`src/rtl/data_mem_arbiter.sv`:
```
// Two-port arbiter/sequencer for the single-port data memory.
// Optional misalignment trap: define DATA_MEM_ARB_ALIGN_CHECK_EN.
module data_mem_arbiter #(
  parameter int unsigned FIXED_PRIO = 0
) (
  input  logic        clk,
  input  logic        rst,
  input  logic        req0,
  input  logic        we0,
  input  logic [31:0] addr0,
  input  logic [31:0] wdata0,
  input  logic [2:0]  memsrc0,
  output logic        ack0,
  output logic        done0,
  output logic [31:0] rdata0,
  input  logic        req1,
  input  logic        we1,
  input  logic [31:0] addr1,
  input  logic [31:0] wdata1,
  input  logic [2:0]  memsrc1,
  output logic        ack1,
  output logic        done1,
  output logic [31:0] rdata1,
  output logic [31:0] mem_A,
  output logic [31:0] mem_WD,
  output logic        mem_WE,
  output logic [2:0]  mem_MemSrc,
  input  logic [31:0] mem_RD,
  output logic        err
);

  typedef enum logic {IDLE, ACCESS} state_t;

  state_t      state, state_nx;
  logic        cmd_we;
  logic [31:0] cmd_addr;
  logic [31:0] cmd_wdata;
  logic [2:0]  cmd_memsrc;
  logic        cmd_owner;
  logic        cmd_bad;
  logic        last_winner;

  logic        sel_we;
  logic [31:0] sel_addr;
  logic [31:0] sel_wdata;
  logic [2:0]  sel_memsrc;
  logic        bad_in;

  always_comb begin
    state_nx = state;
    ack0     = 1'b0;
    ack1     = 1'b0;
    unique case (state)
      IDLE: begin
        if (!rst) begin
          if (req0 && req1) begin
            // Port 0 wins when last_winner was port 1 or priority is fixed.
            if (FIXED_PRIO != 0 || last_winner)
              ack0 = 1'b1;
            else
              ack1 = 1'b1;
          end else begin
            ack0 = req0;
            ack1 = req1;
          end
        end
        if (ack0 || ack1)
          state_nx = ACCESS;
      end
      ACCESS: state_nx = IDLE;
      default: state_nx = IDLE;
    endcase
  end

  assign sel_we     = ack1 ? we1     : we0;
  assign sel_addr   = ack1 ? addr1   : addr0;
  assign sel_wdata  = ack1 ? wdata1  : wdata0;
  assign sel_memsrc = ack1 ? memsrc1 : memsrc0;

`ifdef DATA_MEM_ARB_ALIGN_CHECK_EN
  assign bad_in = sel_memsrc[1] ? |sel_addr[1:0]
                                : sel_memsrc[0] & sel_addr[0];
`else
  assign bad_in = 1'b0;
`endif

  always_ff @(posedge clk) begin
    if (rst) begin
      state       <= IDLE;
      cmd_we      <= 1'b0;
      cmd_addr    <= '0;
      cmd_wdata   <= '0;
      cmd_memsrc  <= '0;
      cmd_owner   <= 1'b0;
      cmd_bad     <= 1'b0;
      last_winner <= 1'b1;
      done0       <= 1'b0;
      done1       <= 1'b0;
      rdata0      <= '0;
      rdata1      <= '0;
      err         <= 1'b0;
    end else begin
      state <= state_nx;
      done0 <= 1'b0;
      done1 <= 1'b0;
      err   <= 1'b0;
      if (state == ACCESS) begin
        if (cmd_owner) begin
          done1  <= 1'b1;
          rdata1 <= cmd_bad ? 32'h0 : mem_RD;
        end else begin
          done0  <= 1'b1;
          rdata0 <= cmd_bad ? 32'h0 : mem_RD;
        end
        err        <= cmd_bad;
        cmd_we     <= 1'b0;
        cmd_addr   <= '0;
        cmd_wdata  <= '0;
        cmd_memsrc <= '0;
        cmd_owner  <= 1'b0;
        cmd_bad    <= 1'b0;
      end else if (ack0 || ack1) begin
        cmd_we      <= sel_we;
        cmd_addr    <= sel_addr;
        cmd_wdata   <= sel_wdata;
        cmd_memsrc  <= sel_memsrc;
        cmd_owner   <= ack1;
        cmd_bad     <= bad_in;
        last_winner <= ack1;
      end
    end
  end

  assign mem_A      = cmd_addr;
  assign mem_WD     = cmd_wdata;
  assign mem_MemSrc = cmd_memsrc;
  assign mem_WE     = (state == ACCESS) & cmd_we & ~cmd_bad & ~rst;

endmodule

```
`config.mk`:
```
export PLATFORM = asap7
export DESIGN_NAME = data_mem_arbiter
export DESIGN_NICKNAME = d
export VERILOG_FILES = /design/src/rtl/data_mem_arbiter.sv
export SDC_FILE = /design/constraint.sdc
export NUM_CORES = 1
export LEC_CHECK = 0
export BUFFER_PORTS_ARGS = -buffer_cell BUFx2_ASAP7_75t_R
export CAP_MARGIN = 40
export CORE_MARGIN = 1
export CORE_UTILIZATION = 46
export CORNER = BC
export DETAILED_ROUTE_END_ITERATION = 7
export GPL_ROUTABILITY_DRIVEN = 1
export GPL_TIMING_DRIVEN = 0
export HOLD_SLACK_MARGIN = 6.0
export PLACE_DENSITY_LB_ADDON = 0.3
export REMOVE_ABC_BUFFERS = 1
export SLEW_MARGIN = 10
export SYNTH_ARGS = -nofsm -noshare
export SYNTH_HDL_FRONTEND = slang
export SYNTH_SLANG_ARGS = --single-unit
```
`constraint.sdc`:
```
# times in ps, capacitances in fF
create_clock -name clk -period 200 [get_ports clk]
set_clock_uncertainty 20 [all_clocks]
set_input_delay 30 -clock clk [delete_from_list [all_inputs] [get_ports clk]]
set_output_delay 30 -clock clk [all_outputs]
set_load 5 [all_outputs]
```
Word-level counts from Yosys, hierarchy flattened
Cells that the tools add are included.
Widths: inputs -> output; s select.
Word-level totals
  logic and storage cells: 42
  memory bits (read-only): 0
  input port bits: 172
  latch bits: 0
  memories kept: 0
  register bits after elaboration: 137
  bits in writable memories: 0
Operators by class
  div/mod/pow operators: 0
  $lt $le $gt $ge: 0
  bitwise operators: 5
  reductions and logical operators: 8
  eq/ne operators: 0
  add/sub/neg operators: 0
  muxes and demuxes: 18
  shift operators: 0
  $mul: 0
Operator list (count)
  $mux 32: 2
  $mux 1: 14
  $reduce_and 2->1: 3
  $reduce_or 2->1: 2
  $mux 3: 1
  $not 1->1: 3
  $and 1x1->1: 2
  $logic_or 1x1->1: 2
  $pmux 1 s2: 1
  $logic_and 1x1->1: 1

Logic depth before layout (Yosys ltp)
Gate-level depths: netlist (run 1).
  word-level depth: 7
  depth in mapped cells: 9
  mapped depth without buffers: 5

Least setup slack after synthesis (run 1)
No wires, ideal clock.
  kind: register -> register
  start: register state
  end: register cmd_addr[12], in the netlist mem_A[12]
  period minus slack after synthesis: 203.1 ps
  buffers on the path: 4
  stages on the path, launching flop included: 10
  setup time: 15.0 ps
  path slack: -3.1 ps
  data required time: 165.0 ps
  arrival: 168.1 ps
  cell sequence: DFFHQNx1 BUFx6f INVx3 OR3x1 BUFx6f INVx4 BUFx6f BUFx6f OA21x2 OA21x2
On the way
  cells in the longest elaborated chain, start to end: 2
Ends and longest elaborated chain
  start: declaration: RTL line 34  | state_t state, state_nx;
  start signal: assignment: RTL line 103  | state <= state_nx;
  $mux 1: RTL line 53  | unique case (state)
  $mux 32 / $logic_or 1x1->1 (equally long branches): RTL line 76, 122
  end signal: assignment: RTL line 124  | cmd_addr <= sel_addr;
  end: declaration: RTL line 36  | logic [31:0] cmd_addr;
Parallel ways exist; a longest one is shown, timed or not.
A chain may end at the register's enable or synchronous reset.

Worst setup path after layout (run 1)
  start: input req1
  end: output ack0
On the way
  cells in the longest elaborated chain, start to end: 5
Ends and longest elaborated chain
  start: declaration: RTL line 16  | input logic req1,
  $logic_and 1x1->1: RTL line 56  | if (req0 && req1) begin
  $mux 1: RTL line 56
  $mux 1: RTL line 55  | if (!rst) begin
  $mux 1 (2 in series): RTL line 53
  end: declaration: RTL line 13  | output logic ack0,
Every way passes these cells. The select of a mux whose other input is x is not followed.

==> impl_metrics.csv, run 1 <==
group,metric,value,unit
final_layout,utilization,84.96,%
power_and_ir_drop,ir_worst_vdd,0.009179,V
timing,fmax,3.958,GHz
power_and_ir_drop,swShare,31.36,%
timing,setup_viol,107,
route,viasPerCell,7.063,
route,wl_per_cell,2.497,µm
setup_path,critPathLaunchType,"primary input",
synthesis,ys.flop_type,"DFFHQNx1",
route,drc,0,
placement,place.gp.congestion,0.5547,
route,totalWireLength,4527,µm
power_and_ir_drop,p_leak,126.3,nW
cts,clock_sinks,137,
final_layout,nets,1865,
final_layout,finalInstanceArea,183.3,µm²
floorplan,die-area,284.6,µm²
floorplan,row_count,54,
synthesis,synth_top_area_cell,"DFFHQNx1",
setup_path,cp_num_buf_inv,4,
power_and_ir_drop,power_density,18850,nW/µm²
run,max-cap-violations,0,
final_layout,layout-drive-gt1-share,73.02,%
setup_path,reg2reg_from,"state$_SDFF_PP0_",
cts,cts_root_buffer,"BUFx4",
setup_path,crit_family,"buffers and inverters",
power_and_ir_drop,cellInternalPower,2.372,mW
route,ant_nets,0,
worst_hold_path,min_from,"wdata0[3]",
floorplan,start_util,47.15,%
timing,post-route-period-util,126.3,%
cts,clk_latency,62,ps
timing,hold_viol,0,
synthesis,synth_area_per_cell,0.1192,µm²
floorplan,core_area,215.7,µm²
grt,grt_usage,14.91,%
setup_path,cp_data_arrival_time,203,ps
setup_path,reg2reg_slack,-45,ps
grt,grt_pass1_vias,10380,
timing,relSlewSlack,70.20,%
setup_path,worst_setup_path_end_kind,"output pin",
power_and_ir_drop,combPwrFrac,35.2,%
power_and_ir_drop,pwr-share-clk,31.0,%
placement,dp.cells,1189,
cts,cts_tree,"built",
floorplan,die_h,16.87,µm
synthesis,ys_top_cells_by_area,"DFFHQNx1 39%, OA21x2 20%, AO21x1 8.8%",
synthesis,ys_ff_latch,137,
cts,cts_buffers,17,
timing,final_max_slew_viol_count,0,
final_layout,area_growth,80.19,%
timing,worst_pin_slew,95.35,ps
synthesis,syn_inst,853,
placement,placed_area,123.7,µm²
timing,timing.hold.ws,9.182,ps
timing,finalSetupTns,-3067,ps
synthesis,yosys-top-cells-count,"202 x OA21x2, 137 x DFFHQNx1, 137 x INVx1",
synthesis,synth_top_area_share,39.28,%
placement,port_buffers,307,
setup_path,cp_cell_sequence,"BUFx3 -> BUFx16f -> INVx5 -> OA211x2 -> BUFx6f",
grt,grt_max_degree,69,
floorplan,ios,309,
final_layout,final_cells,1813,
status,outcome,"finished, violations left",
synthesis,synth_warnings,1,
cts,htreeDepth,4,
setup_path,cp_data_required_time,150,ps
synthesis,async_flop_share,0,%
worst_hold_path,hp-class,"in2reg",
synthesis,synth.most_common_cell,"OA21x2",
route,vias,12810,
synthesis,seq_area_frac_synth,39.28,%
synthesis,syn_area,101.7,µm²
grt,gr-total-overflow,0,
setup_path,cp-startpoint,"req1",
power_and_ir_drop,p_sw,1.083,mW
route,dr.pass1.iters,4,
setup_path,crit_slowest_cell,"OA211x2",
floorplan,die-width,16.87,µm
power_and_ir_drop,power,3.455,mW
setup_path,path_class,"in2out",
synthesis,ys_types,20,
placement,dpl.hpwl,1875,µm
final_layout,diodes,0,
timing,period_needed,252.7,ps
cts,clk_pin_slew,15,ps
cts,cts_buffer_depth,2,
timing,rsz0062_at_grt,"yes",
grt,grt_pass1_wl,5328,µm
setup_path,slowest_delay,36,ps
route,drt_first_iter_violations,192,
power_and_ir_drop,p_seq_share,33.8,%
timing,setup_slack,-52.66,ps
placement,dpl_worst_slack,-186.0,ps
setup_path,path_max_fanout,42,
status,failed_checks,"negative setup slack",
sequential cells by signal, indices dropped and copies added (netlist names):
register,flops
last_winner,1
rdata0,32
rdata1,32
cmd_we,1
done1,1
mem_MemSrc,3
mem_WD,32
cmd_owner,1
state,1
done0,1
mem_A,32
routing by layer:
| layer | global-route usage, % | up-vias | routed length [µm] |
|---|---|---|---|
| M7 | 0 | - | 25 |
| M6 | 0 | 8 | 0 |
| M5 | 6.227 | 8 | 355 |
| M4 | 5.860 | 336 | 569 |
| M3 | 30.97 | 1353 | 2303 |
| M2 | 29.66 | 6495 | 1272 |
| M1 | - | 4606 | - |
cells in the final DEF, fill, tap and decap left out, types with 3 or more instances in the layout:
cell type,count
BUFx4f,4
INVx1,135
AO21x1,102
BUFx2,808
INVx6,3
BUFx10,16
BUFx12f,31
BUFx6f,19
BUFx3,19
INVx8,5
INVx5,8
DFFHQNx1,135
BUFx16f,10
NAND2x1,14
INVx11,3
AND4x1,68
NAND2x2,25
OA21x2,202
OA211x2,66
BUFx8,3
NOR2x1,3
layout make-up:
cell class	instances	area (µm²)
Clock buffer	21	3.951
Clock inverter	10	1.429
Fill cell	765	32.46
Inverter	139	6.488
Multi-Input combinational cell	492	51.10
Sequential cell	137	39.99
Tap cell	108	3.149
Tie cell	1	0.04374
Timing Repair Buffer	892	75.42
Timing Repair inverter	13	1.691
worst paths after layout:
check,to,depth (start not counted)
setup / recovery,ack0,5
hold / removal,mem_WD[3]$_SDFFE_PP0P_,6
setup reg to reg,mem_A[15]$_SDFFE_PP0P_,9
hold reg to reg,last_winner$_SDFFE_PP1P_,2
worst min-delay path: stages:
cell and delay [ps]:
BUFx2 11, BUFx2 12, BUFx2 12, BUFx2 12, OA21x2 11, OA21x2 16
power groups by stage:
stage / combinational, mW / sequential, mW / clock [mW]
2_1_floorplan: 0.533 / 1.21 / 0
3_3_place_gp: 0.762 / 1.21 / 0
3_5_place_dp: 0.766 / 1.20 / 0
4_1_cts: 1.03 / 1.16 / 1.06
5_1_grt: 1.24 / 1.17 / 1.10
6_report: 1.22 / 1.17 / 1.07
what timing repair did:
action                                  4_1_cts  5_1_grt
gates resized for setup                     112       61
cloned                                       37        9
hold endpoints to repair                    134       71
pin swaps                                    52       22
endpoints found under the setup margin      140      125
hold buffers                                259      246
setup buffers                                31       14
kinds of logic after synthesis:
kind of cell	share of synthesized area, %
other	0.04300
DFF	39.28
buffers and inverters	13.06
AOI/OAI and AO/OA	36.84
and+or+nand+nor	10.78
No activity file was read; power rests on OpenSTA's default activity.
==> inputs of run 2 (changes only) <==
--- a/config.mk
+++ b/config.mk
@@ -8,7 +8,7 @@
 export BUFFER_PORTS_ARGS = -buffer_cell BUFx2_ASAP7_75t_R
 export CAP_MARGIN = 40
 export CORE_MARGIN = 1
-export CORE_UTILIZATION = 46
+export CORE_UTILIZATION = 35
 export CORNER = BC
 export DETAILED_ROUTE_END_ITERATION = 7
 export GPL_ROUTABILITY_DRIVEN = 1
==> impl_metrics.csv, run 2 (synthesis results as in run 1) <==
group,metric,value,unit
setup_path,cp_data_required_time,150,ps
route,ant_nets,0,
timing,relSlewSlack,61.09,%
floorplan,die-width,19.05,µm
timing,rsz0062_at_grt,"yes",
cts,htreeDepth,4,
timing,finalSetupTns,-2334,ps
final_layout,diodes,0,
cts,cts_root_buffer,"BUFx4",
route,vias,12480,
cts,cts_buffers,17,
placement,place.gp.congestion,0.5595,
worst_hold_path,hp-class,"in2reg",
placement,dpl.hpwl,2041,µm
setup_path,worst_setup_path_end_kind,"output pin",
power_and_ir_drop,p_seq_share,32.7,%
final_layout,layout-drive-gt1-share,72.99,%
timing,worst_pin_slew,124.5,ps
status,failed_checks,"negative setup slack",
floorplan,die-area,362.8,µm²
cts,cts_buffer_depth,2,
timing,setup_viol,128,
setup_path,cp_data_arrival_time,190,ps
setup_path,crit_slowest_cell,"DFFHQNx3",
grt,grt_usage,12.37,%
route,m4RoutedLength,530,µm
final_layout,nFillCells,1218,
run,max-cap-violations,0,
timing,period_needed,240.4,ps
floorplan,row_count,62,
final_layout,final_common_cell,"BUFx2",
setup_path,path_max_fanout,5,
route,wl_m2,1412,µm
final_layout,seq_area,39.98,µm²
setup_path,slowest_delay,58,ps
power_and_ir_drop,power,3.574,mW
route,totalWireLength,4352,µm
route,wl_m3,2124,µm
route,wl_per_cell,2.377,µm
final_layout,area_growth,83.01,%
status,outcome,"finished, violations left",
setup_path,path_class,"reg2out",
setup_path,reg2reg_slack,-33,ps
power_and_ir_drop,cellInternalPower,2.481,mW
timing,final_max_slew_viol_count,0,
route,drc,0,
grt,grt_pass1_vias,10150,
route,dr.pass1.iters,4,
final_layout,nets,1867,
power_and_ir_drop,combPwrFrac,34.0,%
power_and_ir_drop,power_density,19200,nW/µm²
timing,fmax,4.160,GHz
final_layout,final_cells,1831,
power_and_ir_drop,p_sw,1.093,mW
final_layout,final_cell_mix,"807 x BUFx2, 202 x OA21x2, 136 x DFFHQNx1",
floorplan,core_area,284.7,µm²
cts,clk_pin_slew,14,ps
final_layout,multi_input_area,51.25,µm²
placement,dp.cells,1209,
cts,cts_tree,"built",
placement,port_buffers,307,
cts,clk_latency,62,ps
setup_path,critPathLaunchType,"flip-flop",
power_and_ir_drop,swShare,30.59,%
timing,hold_viol,0,
cts,clock_sinks,137,
grt,grt_max_degree,57,
grt,grt_pass1_wl,5577,µm
grt,gr-total-overflow,0,
timing,setup_slack,-40.36,ps
route,drt_first_iter_violations,208,
power_and_ir_drop,ir_worst_vdd,0.006148,V
power_and_ir_drop,p_leak,129.5,nW
floorplan,ios,309,
setup_path,cp_cell_sequence,"AND2x6 -> OA211x2 -> BUFx6f",
floorplan,start_util,35.72,%
route,viasPerCell,6.814,
power_and_ir_drop,pwr-share-clk,33.3,%
floorplan,die_h,19.05,µm
final_layout,utilization,65.37,%
timing,post-route-period-util,120.2,%
-- run 2: changes by cell type in the layout (fill, tap and decap cells not counted), sizes merged --
cell and change:
BUF +2, NAND2 +3, CKINVDC +2, OR2 -1, INV -3, AND2 +1, OR3 -2
-- run 2: worst paths after layout --
check | end | depth (start not counted) | startpoint
worst min register to register | last_winner$_SDFFE_PP1P_ | 2 | last_winner$_SDFFE_PP1P_
worst max-delay path | ack0 | 3 | state$_SDFF_PP0_
worst max register to register | mem_A[16]$_SDFFE_PP0P_ | 8 | state$_SDFF_PP0_
worst min-delay path | mem_WD[9]$_SDFFE_PP0P_ | 6 | wdata0[9]
-- run 2: what timing repair did --
| item | 4_1_cts | 5_1_grt |
|---|---|---|
| hold endpoints to repair | 135 | 71 |
| pin swaps | 71 | 29 |
| hold buffers | 265 | 238 |
| gates cloned | 34 | 5 |
| gates resized for setup | 122 | 62 |
| endpoints found under the setup margin | 138 | 122 |
| setup buffers | 41 | 15 |
-- run 2: power by group through the flow --
stage / Combinational (mW) / Clock, mW / Sequential [mW]
6_report: 1.22 / 1.19 / 1.17
5_1_grt: 1.25 / 1.23 / 1.17
4_1_cts: 1.06 / 1.20 / 1.17
3_5_place_dp: 0.781 / 0 / 1.20
3_3_place_gp: 0.770 / 0 / 1.21
2_1_floorplan: 0.533 / 0 / 1.21
-- run 2: cell type report --
cell class | instances | area share [%]
Clock buffer | 20 | 2.405
Clock inverter | 11 | 0.9713
Inverter | 139 | 3.572
Multi-Input combinational cell | 493 | 27.53
Sequential cell | 137 | 21.48
Tap cell | 124 | 1.943
Tie cell | 1 | 0.02350
Timing Repair Buffer | 895 | 41.21
Timing Repair inverter | 11 | 0.8694
-- run 2: stage by stage --
stage	hold WS [ps]	setup slack (ps)	instance area, µm²
5_1_grt	5.889	-45.70	186.1
3_3_place_gp	24.94	-533.1	120.6
3_5_place_dp	27.18	-191.6	125.4
2_1_floorplan	6.400	-354.4	94.58
6_report	7.981	-40.36	186.1
4_1_cts	-23.51	-37.91	164.9
-- run 2: critical path: cells and delay by family (launching register included) --
family                 cells  cell delay, ps
AO/OA/AOI/OAI              1              27
flip-flops                 1              58
AND/OR/NAND/NOR            1              25
buffers and inverters      1              15
-- run 2: layer usage --
metal  up-vias  part of all wire (%)  GRT usage [%]
M6           0                     0              0
M7           -                     0              0
M4         289                    12          3.753
M5           0                   6.5          5.614
M1        4609                     -              -
M3        1176                    49          24.58
M2        6402                    32          26.63
